### config.mk
export PLATFORM = ihp-sg13g2
export DESIGN_NAME = gshare_index_unit
export DESIGN_NICKNAME = d
export VERILOG_FILES = /design/src/rtl/gshare_index_unit.sv
export SDC_FILE = /design/constraint.sdc
export NUM_CORES = 1
export LEC_CHECK = 0
export ABC_AREA = 0
export BUFFER_PORTS_ARGS = -buffer_cell sg13g2_buf_2
export CAP_MARGIN = 10
export CORE_MARGIN = 20
export CORE_UTILIZATION = 45
export DETAILED_ROUTE_END_ITERATION = 8
export MAX_ROUTING_LAYER = Metal4
export PLACE_DENSITY = 0.7
export RECOVER_POWER = 50
export SLEW_MARGIN = 20
export SYNTH_ARGS = -nofsm -noshare
export SYNTH_HDL_FRONTEND = slang
export SYNTH_SLANG_ARGS = --single-unit
### constraint.sdc
create_clock -name clk -period 1.7 [get_ports clk]
set_clock_uncertainty 0.05 [all_clocks]
set_input_delay 0.085 -clock clk [delete_from_list [all_inputs] [get_ports clk]]
set_output_delay 0.085 -clock clk [all_outputs]
set_load 0.02 [all_outputs]
### src/rtl/gshare_index_unit.sv
// Gshare index generator with speculative/committed global history and an
// in-order in-flight FIFO that carries each prediction to its resolve point.
module gshare_index_unit #(
    parameter int IDX_W = 4,
    parameter int DEPTH = 4
) (
    input  logic             clk,
    input  logic             rst_n,
    input  logic             IF_valid,
    input  logic [31:0]      IF_pc,
    input  logic             pht_prediction,
    output logic [IDX_W-1:0] pht_idx,
    output logic             IF_stall,
    input  logic             EX_resolve,
    input  logic             EX_branch_flag,
    input  logic             flush,
    output logic [IDX_W-1:0] EX_pht_idx,
    output logic             load,
    output logic             mispredict
);

    localparam int PTR_W = $clog2(DEPTH);
    localparam int CNT_W = PTR_W + 1;
    localparam logic [CNT_W-1:0] FULL = CNT_W'(DEPTH);

    logic [IDX_W-1:0] spec_ghr;
    logic [IDX_W-1:0] commit_ghr;
    logic [IDX_W-1:0] commit_ghr_next;
    logic [PTR_W-1:0] rd_ptr;
    logic [PTR_W-1:0] wr_ptr;
    logic [CNT_W-1:0] count;

    logic [IDX_W-1:0] fifo_idx  [DEPTH];
    logic             fifo_pred [DEPTH];

    logic has_entry;
    logic pop;
    logic repair;
    logic accept;

    always_comb begin
        pht_idx    = IF_pc[IDX_W+1:2] ^ spec_ghr;
        IF_stall   = (count == FULL);
        has_entry  = (count != '0);
        pop        = EX_resolve && has_entry;
        load       = pop;
        EX_pht_idx = has_entry ? fifo_idx[rd_ptr] : '0;
        mispredict = pop && (fifo_pred[rd_ptr] != EX_branch_flag);
        repair     = mispredict || flush;
        accept     = IF_valid && !IF_stall && !repair;
        commit_ghr_next = pop ? {commit_ghr[IDX_W-2:0], EX_branch_flag} : commit_ghr;
    end

    // Repair rewinds speculative history to the committed history including
    // this cycle's resolve, and empties the FIFO by snapping rd onto wr.
    always_ff @(posedge clk or negedge rst_n) begin
        if (!rst_n) begin
            spec_ghr   <= '0;
            commit_ghr <= '0;
            rd_ptr     <= '0;
            wr_ptr     <= '0;
            count      <= '0;
        end else begin
            commit_ghr <= commit_ghr_next;
            if (repair) begin
                count    <= '0;
                rd_ptr   <= wr_ptr;
                spec_ghr <= commit_ghr_next;
            end else begin
                if (accept) begin
                    wr_ptr   <= wr_ptr + 1'b1;
                    spec_ghr <= {spec_ghr[IDX_W-2:0], pht_prediction};
                end
                if (pop) begin
                    rd_ptr <= rd_ptr + 1'b1;
                end
                if (accept && !pop) begin
                    count <= count + 1'b1;
                end else if (pop && !accept) begin
                    count <= count - 1'b1;
                end
            end
        end
    end

    always_ff @(posedge clk) begin
        if (accept) begin
            fifo_idx[wr_ptr]  <= pht_idx;
            fifo_pred[wr_ptr] <= pht_prediction;
        end
    end

endmodule
==> impl_metrics.json, run 1 <==
{
  "status": "finished, final reports clean",
  "cts_root_buf": "buf_4",
  "power_frac_comb_pct": 30.0,
  "tightest_slew_ns": 0.296,
  "whs_path_depth": 3,
  "worstHoldStart": "EX_resolve",
  "cap_violations": 0,
  "crit_required_ns": 1.75,
  "power_density_nw_per_um2": 821,
  "h-tree-depth": 3,
  "coreArea_sq_um": 7110,
  "post-route-drc-count": 0,
  "cts_setup_buffers": 0,
  "ys_top_cells_by_count": "dfrbpq_1 (35), mux2_1 (31), o21ai_1 (9), inv_1 (8), nor2b_1 (7)",
  "ctsHoldBuffers": 1,
  "drive_gt1_share_pct": 14.2,
  "io_buffer_count": 21,
  "ys_ff_latch": 35,
  "die_area_sq_um": 15800,
  "yosys_most_used_dff": "dfrbpq_1",
  "synth_area_per_cell_sq_um": 22.1,
  "multi_input_area_sq_um": 1460,
  "syn_area_sq_um": 3320,
  "gp_congestion": 0.597,
  "cts_sinks": 35,
  "die_w_um": 126,
  "rows": 22,
  "grt_usage_pct": 7.32,
  "grt_pass1_vias": 1334,
  "clk_pin_slew_ns": 0.04,
  "grt_max_degree": 9,
  "synth.area.top_cells": "dfrbpq_1 (52%), mux2_1 (17%), mux4_1 (5.7%), nor4_2 (2.6%), xor2_1 (2.6%)",
  "crit_type": "register to register",
  "power.internal_uw": 2350,
  "routed_wl_um": 5760,
  "rsz0062_at_grt": "no",
  "dr.first_iter.drc_count": 67,
  "grt_overflow": 0,
  "nets": 248,
  "slew_violations": 0,
  "tns_ns": 0,
  "slew_headroom_pct": 88.2,
  "num_antenna_cells": 0,
  "ios": 50,
  "vias_per_cell": 5.96,
  "grt_pass1_wl_um": 8940,
  "antenna_found_initial": 0,
  "peakVddDrop_uv": 6290,
  "synth_top_area_share_pct": 51.7,
  "cts_buffer_depth": 2,
  "r2r-start": "rd_ptr[0]",
  "drv_fanout": 0,
  "crit_chain": "mux4_1 -> xor2_1 -> and2_1 -> nor4_2 -> buf_2 -> mux2_1",
  "vias": 1264,
  "startpoint_type": "register",
  "first_pass_iters": 4,
  "netlist.top_cell.by_area": "dfrbpq_1",
  "cts-resized-gates": 0,
  "period_minus_slack_ns": 1.59,
  "worstPathArrival_ns": 1.64,
  "setup_viol": 0,
  "p_sw_uw": 779,
  "rrSetupSlack_ns": 0.11,
  "seq_area_sq_um": 1710,
  "critPathCaptureType": "register",
  "cpMaxStageDelayCell": "mux4_1",
  "p_leak_uw": 0.224,
  "yosysUniqueCellTypes": 29,
  "rr_endpoint": "fifo_idx[2][3]",
  "ys_warn_count": 1,
  "swShare_pct": 24.9,
  "yosysMostFrequentCell": "dfrbpq_1",
  "nFillCells": 397,
  "dpl.hpwl_um": 4420,
  "wl_per_cell_um": 27.2,
  "ys_seq_area_share_pct": 51.7,
  "placed_cell_area_sq_um": 3650,
  "period_share_pct": 93.2,
  "seq_power_share_pct": 57.2,
  "stdcell_area_sq_um": 3810,
  "finalHoldViolations": 0,
  "start_util_pct": 46.7,
  "max_freq_mhz": 631,
  "clk_latency_ns": 0.22,
  "slowest_delay_ns": 0.28,
  "crit_fanout": 7,
  "drtAntennaViolNets": 0,
  "area_delta_synth_final_pct": 14.8,
  "netlist_instances": 150,
  "rr_worst_depth": 6,
  "die_y_um": 126,
  "clockPowerShare_pct": 12.8,
  "cts_buffers": 9,
  "holdPathEnd": "count[1]",
  "cts_tree": "built",
  "tap_cells": 0,
  "hp-class": "input port to register"
}
## cell usage in the layout (no fill, tap or decap), drive strengths merged, types with 2 or more instances in the layout
cell type / synthesis / final
mux2: 31 / 31
inv: 9 / 14
tiehi: 1 / 20
nor4: 5 / 5
nand3: 3 / 3
nor2b: 7 / 7
nor2: 6 / 6
xor2: 6 / 6
dfrbpq: 35 / 35
o21ai: 9 / 9
mux4: 5 / 5
nor3: 4 / 4
nand2: 2 / 2
a21oi: 6 / 6
and2: 4 / 4
a22oi: 2 / 2
xnor2: 4 / 4
nand2b: 2 / 2
buf: 5 / 42
## logic make-up (layout without fill, tap and decap cells)
kind of cell	after synthesis	in the layout	share of synthesized area, %
mux	36	36	22.7
buf+inv	14	57	3.99
compound gates	19	19	5.58
flops	35	35	51.7
simple gates	35	35	11.4
other cells	1	20	0.219
xor+xnor	10	10	4.38
## per-stage QoR
stage                     hold slack, ns  power, uW  setup slack (ns)  instances  util, %
after global placement             0.215       2700             0.164        197     51.4
after floorplan                    0.132       2520             0.166        169        -
final                             0.0430       3120             0.115        212     53.6
after detailed placement           0.230       2750             0.119        197     51.4
after CTS                         0.0305       3160            0.0878        212     53.9
after global routing              0.0308       3270          0.000736        212     53.6
## power groups by stage
stage               registers, uW  clock network, uW  logic [uW]
detailed placement           1810                  0         948
finish                       1790                399         938
global route                 1820                441        1010
floorplan                    1740                  0         777
global placement             1790                  0         915
CTS                          1790                409         958
## state kept, by name, summed over array words and instances, names as in the netlist
signal / cells
fifo_pred: 4
fifo_idx: 16
wr_ptr: 2
count: 3
rd_ptr: 2
commit_ghr: 4
spec_ghr: 4
## worst max-delay path: cells and delay by family (launching register included)
family	cells	cell delay (ns)
AND/OR/NAND/NOR	2	0.43
XOR/XNOR	1	0.12
flip-flops	1	0.22
buffers and inverters	1	0.17
multiplexers	2	0.46
## per-layer routing
| metal | wire length (um) | track usage [%] | up-vias | share of wire [%] |
|---|---|---|---|---|
| Metal3 | 2450 | 7.55 | 26 | 43 |
| Metal4 | 126 | 0 | 0 | 2.2 |
| Metal5 | 0 | - | - | 0 |
| Metal2 | 3180 | 14.3 | 564 | 55 |
| Metal1 | - | - | 674 | - |
## layout make-up
| class | instances | share of cell area (%) |
|---|---|---|
| Inverter | 9 | 1.29 |
| Multi-Input combinational cell | 100 | 38.2 |
| Timing Repair Buffer | 34 | 7.48 |
| Sequential cell | 35 | 45.0 |
| Tie cell | 20 | 3.81 |
| Clock inverter | 5 | 0.715 |
| Clock buffer | 9 | 3.43 |
## worst max-delay path by stage
stage                          from        endpoint  slack, ns  cells past startpoint
final                     rd_ptr[0]  fifo_idx[2][3]       0.11                      6
after global routing      rd_ptr[0]  fifo_idx[0][2]     0.0007                      6
after CTS                 rd_ptr[0]  fifo_idx[0][2]       0.09                      6
after detailed placement  rd_ptr[0]  fifo_idx[0][1]       0.12                      6
after global placement    rd_ptr[0]  fifo_idx[0][3]       0.16                      6
after floorplan           rd_ptr[0]  fifo_idx[0][0]       0.17                      7
No activity file was read; power rests on OpenSTA's default activity.
==> inputs of run 2 (changes only) <==
- ABC_AREA: 0 -> default
- PLACE_DENSITY: 0.7 -> default
- PLACE_DENSITY_LB_ADDON: default -> 0.15
==> run 2 against run 1 <==
  * Utilization is 0.10 points higher
  * Power is 0.49% lower
  * Hold slack worse by 0.0069 ns
  * Cell count is 0.47% higher
  * Clock power is 1% higher
  * First-iteration DRC count is 28% lower
  * Critical path type unchanged
  * Critical endpoint is now fifo_idx[3][1]
  * Highest routed layer unchanged
==> impl_metrics.json, run 2 (synthesis gave the netlist of run 1 again) <==
{
  "tap_cells": 0,
  "finalHoldViolations": 0,
  "rr_endpoint": "fifo_idx[3][1]",
  "r2r-start": "rd_ptr[0]",
  "power_density_nw_per_um2": 815,
  "cts_root_buf": "buf_4",
  "rrSetupSlack_ns": 0.19,
  "finalPower_uw": 3110,
  "grt_pass1_wl_um": 8790,
  "io_buffer_count": 21,
  "cts-resized-gates": 0,
  "grt_overflow": 0,
  "crit_chain": "mux4_1 -> xor2_1 -> and2_1 -> nor4_2 -> buf_1 -> mux2_1",
  "whs_path_depth": 3,
  "fin_util_pct": 53.7,
  "drv_fanout": 0,
  "clk_pin_slew_ns": 0.04,
  "first_pass_iters": 4,
  "drtAntennaViolNets": 0,
  "dpl.hpwl_um": 4080,
  "ctsHoldBuffers": 1,
  "slowest_delay_ns": 0.27,
  "placed_cells": 198,
  "routed_wl_um": 5460,
  "vias": 1256,
  "grt_usage_pct": 7.28,
  "status": "finished, final reports clean",
  "die_area_sq_um": 15800,
  "rsz0062_at_grt": "no",
  "hp-class": "input port to register",
  "slew_headroom_pct": 87.3,
  "dr.first_iter.drc_count": 48,
  "final_cell_mix": "dfrbpq_1 (35), mux2_1 (31), tiehi (20), buf_1 (18), buf_2 (16)",
  "startpoint_type": "register",
  "period_share_pct": 89.0,
  "rr_worst_depth": 6,
  "crit_required_ns": 1.76,
  "wl_per_cell_um": 25.6,
  "cts_buffer_depth": 2,
  "worstPathArrival_ns": 1.57,
  "tns_ns": 0,
  "area_delta_synth_final_pct": 15.0,
  "ios": 50,
  "start_util_pct": 46.7,
  "post-route-drc-count": 0,
  "clk_latency_ns": 0.22,
  "die_w_um": 126,
  "vias_per_cell": 5.90,
  "crit_fanout": 7,
  "peakVddDrop_uv": 6250,
  "slew_violations": 0,
  "antenna_found_initial": 0,
  "cap_violations": 0,
  "worstHoldStart": "EX_resolve",
  "cpMaxStageDelayCell": "mux4_1",
  "h-tree-depth": 3,
  "stdcell_count": 213,
  "nets": 249,
  "p_leak_uw": 0.223,
  "die_y_um": 126,
  "period_minus_slack_ns": 1.51,
  "cts_sinks": 35,
  "holdPathEnd": "count[1]",
  "cts_buffers": 9,
  "tightest_slew_ns": 0.318,
  "drive_gt1_share_pct": 14.1,
  "crit_type": "register to register",
  "grt_pass1_vias": 1421,
  "whs_ns": 0.0361,
  "largest_reg_flops": 16,
  "cts_tree": "built",
  "coreArea_sq_um": 7110,
  "max_freq_mhz": 661,
  "num_antenna_cells": 0,
  "critPathCaptureType": "register",
  "setup_viol": 0,
  "layout_commonest_cell": "dfrbpq_1",
  "gp_congestion": 0.593,
  "cts_setup_buffers": 0,
  "grt_max_degree": 9,
  "rows": 22,
  "regMostFlops": "fifo_idx"
}
-- run 2: changes by cell type in the layout (fill, tap and decap cells not counted), sizes merged --
cell	change
buf	+1
-- run 2: layout make-up --
cell class | instances | area, sq um
fill | 399 | 3290
sequential | 35 | 1710
multi-input combinational | 100 | 1460
timing repair buffer | 35 | 292
tie | 20 | 145
clock buffer | 9 | 131
inverter | 9 | 49.0
clock inverter | 5 | 27.2
-- run 2: worst max path at each step --
stage | start | to | cells past startpoint
CTS | rd_ptr[0] | fifo_idx[0][1] | 6
floorplan | rd_ptr[0] | fifo_idx[0][0] | 7
global route | rd_ptr[0] | fifo_idx[0][1] | 6
global placement | rd_ptr[0] | fifo_idx[0][0] | 6
detailed placement | rd_ptr[0] | fifo_idx[0][1] | 6
finish | rd_ptr[0] | fifo_idx[3][1] | 6
-- run 2: report_power, final --
part / internal [uW] / switching, uW
Sequential: 1620 / 156
Combinational: 521 / 407
Clock: 203 / 200
-- run 2: critical path, delay by kind of cell, from the launching register on --
family,cells,cell delay [ns]
mux,2,0.48
flops,1,0.21
simple gates,2,0.33
xor+xnor,1,0.13
buf+inv,1,0.21
-- run 2: per-stage QoR --
stage          setup WS, ns  area (sq um)
2_1_floorplan         0.166          3450
3_3_place_gp          0.207          3660
3_5_place_dp          0.199          3660
4_1_cts               0.179          3830
5_1_grt              0.0789          3810
6_report              0.187          3810
-- run 2: metal layers --
metal | share of wire [%] | up-vias | wire [um] | track usage [%]
Metal3 | 45 | 8 | 2450 | 8.45
Metal2 | 54 | 575 | 2950 | 13.0
Metal5 | 0 | - | 0 | -
Metal4 | 1.2 | 0 | 63 | 0
Metal1 | - | 673 | - | -
==> inputs of run 3 (changes only) <==
- HOLD_SLACK_MARGIN: default -> 0.15
==> run 3 against run 2 <==
  * Cell area grew 4.7%
  * Combinational power grew 2.6%
  * Sequential power is essentially flat
  * Utilization grew 2.5 points
  * Power grew 0.81%
  * Sequential cell count is the same
  * Clock power is essentially flat
  * Setup slack lost 0.047 ns
  * Largest cell class unchanged
  * Largest power group unchanged
==> impl_metrics.json, run 3 (synthesis gave the netlist of run 1 again) <==
{
  "ios": 50,
  "crit_required_ns": 1.76,
  "max_freq_mhz": 641,
  "seq_power_share_pct": 56.8,
  "drv_fanout": 0,
  "crit_type": "register to register",
  "routed_wl_um": 5550,
  "largest_reg_flops": 16,
  "tap_cells": 0,
  "tightest_slew_ns": 0.326,
  "period_share_pct": 91.8,
  "crit_chain": "inv_1 -> nor2_1 -> a21oi_1 -> dlygate4sd3_1 -> nor4_1 -> dlygate4sd3_1",
  "swShare_pct": 24.5,
  "rows": 22,
  "finalHoldViolations": 0,
  "cts_buffer_depth": 2,
  "cpMaxStageDelayCell": "dlygate4sd3_1",
  "cap_violations": 0,
  "p_sw_uw": 769,
  "cts_setup_buffers": 0,
  "period_minus_slack_ns": 1.56,
  "finalPower_uw": 3130,
  "power_density_nw_per_um2": 785,
  "multi_input_area_sq_um": 1460,
  "drive_gt1_share_pct": 13.4,
  "rsz0062_at_grt": "no",
  "power_frac_comb_pct": 30.4,
  "h-tree-depth": 3,
  "seq_area_sq_um": 1710,
  "cts_buffers": 9,
  "nets": 260,
  "grt_usage_pct": 7.38,
  "clk_pin_slew_ns": 0.04,
  "cts_sinks": 35,
  "startpoint_type": "register",
  "cts_root_buf": "buf_4",
  "crit_fanout": 5,
  "slew_violations": 0,
  "dr.first_iter.drc_count": 34,
  "slowest_delay_ns": 0.39,
  "critPathCaptureType": "register",
  "clk_latency_ns": 0.23,
  "vias_per_cell": 5.72,
  "tns_ns": 0,
  "grt_overflow": 0,
  "die_y_um": 126,
  "clockPowerShare_pct": 12.9,
  "hp-class": "input port to register",
  "post-route-drc-count": 0,
  "cts_tree": "built",
  "coreArea_sq_um": 7110,
  "grt_max_degree": 9,
  "first_pass_iters": 4,
  "die_w_um": 126,
  "power.internal_uw": 2370,
  "setup_viol": 0,
  "die_area_sq_um": 15800,
  "io_buffer_count": 21,
  "vias": 1282,
  "whs_ns": 0.170,
  "p_leak_uw": 0.215,
  "cp_common_cell": "dlygate4sd3_1",
  "slew_headroom_pct": 87.0,
  "antenna_found_initial": 0,
  "grt_pass1_vias": 1458,
  "layout_commonest_cell": "dfrbpq_1",
  "drtAntennaViolNets": 0,
  "peakVddDrop_uv": 6260,
  "area_delta_synth_final_pct": 20.4,
  "final_cell_mix": "dfrbpq_1 (35), mux2_1 (31), tiehi (20), buf_1 (18), buf_2 (16)",
  "gp_congestion": 0.593,
  "worstPathArrival_ns": 1.62,
  "num_antenna_cells": 0,
  "grt_pass1_wl_um": 8970,
  "regMostFlops": "fifo_idx",
  "wl_per_cell_um": 24.8,
  "start_util_pct": 46.7,
  "status": "finished, final reports clean",
  "nFillCells": 394,
  "dpl.hpwl_um": 4080
}
run 3: path summary, 6_finish.rpt:
| check | start | end | slack, ns | cells after the start |
|---|---|---|---|---|
| setup / recovery | count[1] | count[2] | 0.14 | 6 |
| hold / removal | IF_pc[5] | fifo_idx[2][3] | 0.17 | 3 |
| max in group asynchronous | rst_n | commit_ghr[1] | 0.77 | 3 |
| setup reg to reg | count[1] | count[2] | 0.14 | 6 |
| min in group asynchronous | rst_n | wr_ptr[0] | 0.54 | 2 |
| hold reg to reg | fifo_idx[1][3] | fifo_idx[1][3] | 0.27 | 1 |
run 3: metrics by stage:
step	area [sq um]	utilization, %	setup slack, ns	instances
6_report	3990	56.2	0.140	224
5_1_grt	3990	56.2	0.0322	224
4_1_cts	4010	56.5	0.118	224
3_5_place_dp	3660	51.5	0.199	198
3_3_place_gp	3660	51.5	0.207	198
2_1_floorplan	3450	-	0.166	169
run 3: power groups by stage:
stage / registers (uW) / logic (uW) / clock network, uW
finish: 1780 / 952 / 404
global route: 1810 / 1040 / 444
CTS: 1780 / 965 / 415
detailed placement: 1800 / 939 / 0
global placement: 1790 / 926 / 0
floorplan: 1740 / 777 / 0
run 3: what timing repair did:
| item | in CTS | in global routing |
|---|---|---|
| setup endpoints to repair | 0 | 1 |
| hold buffers | 12 | 0 |
| endpoints found under the hold margin | 28 | 0 |
| gates resized for setup | 0 | 1 |
run 3: routing by layer:
layer	up-vias	global-route usage [%]	routed length, um
Metal3	5	8.45	2480
Metal1	694	-	-
Metal5	-	-	0
Metal2	583	13.3	3030
Metal4	0	0	40
run 3: worst max-delay path: cells and delay by family (launching register included):
| family | cells | cell delay, ns |
|---|---|---|
| DFF | 1 | 0.24 |
| and+or+nand+nor | 2 | 0.23 |
| AOI/OAI and AO/OA | 1 | 0.07 |
| buffers and inverters | 3 | 0.85 |
run 3: cell type report:
class	count	share of cell area, %
inverters	9	1.23
flip-flops and latches	35	42.9
clock inverters	5	0.682
multi-input cells	100	36.4
clock buffers	9	3.27
tie cells	20	3.63
repair buffers	46	11.8
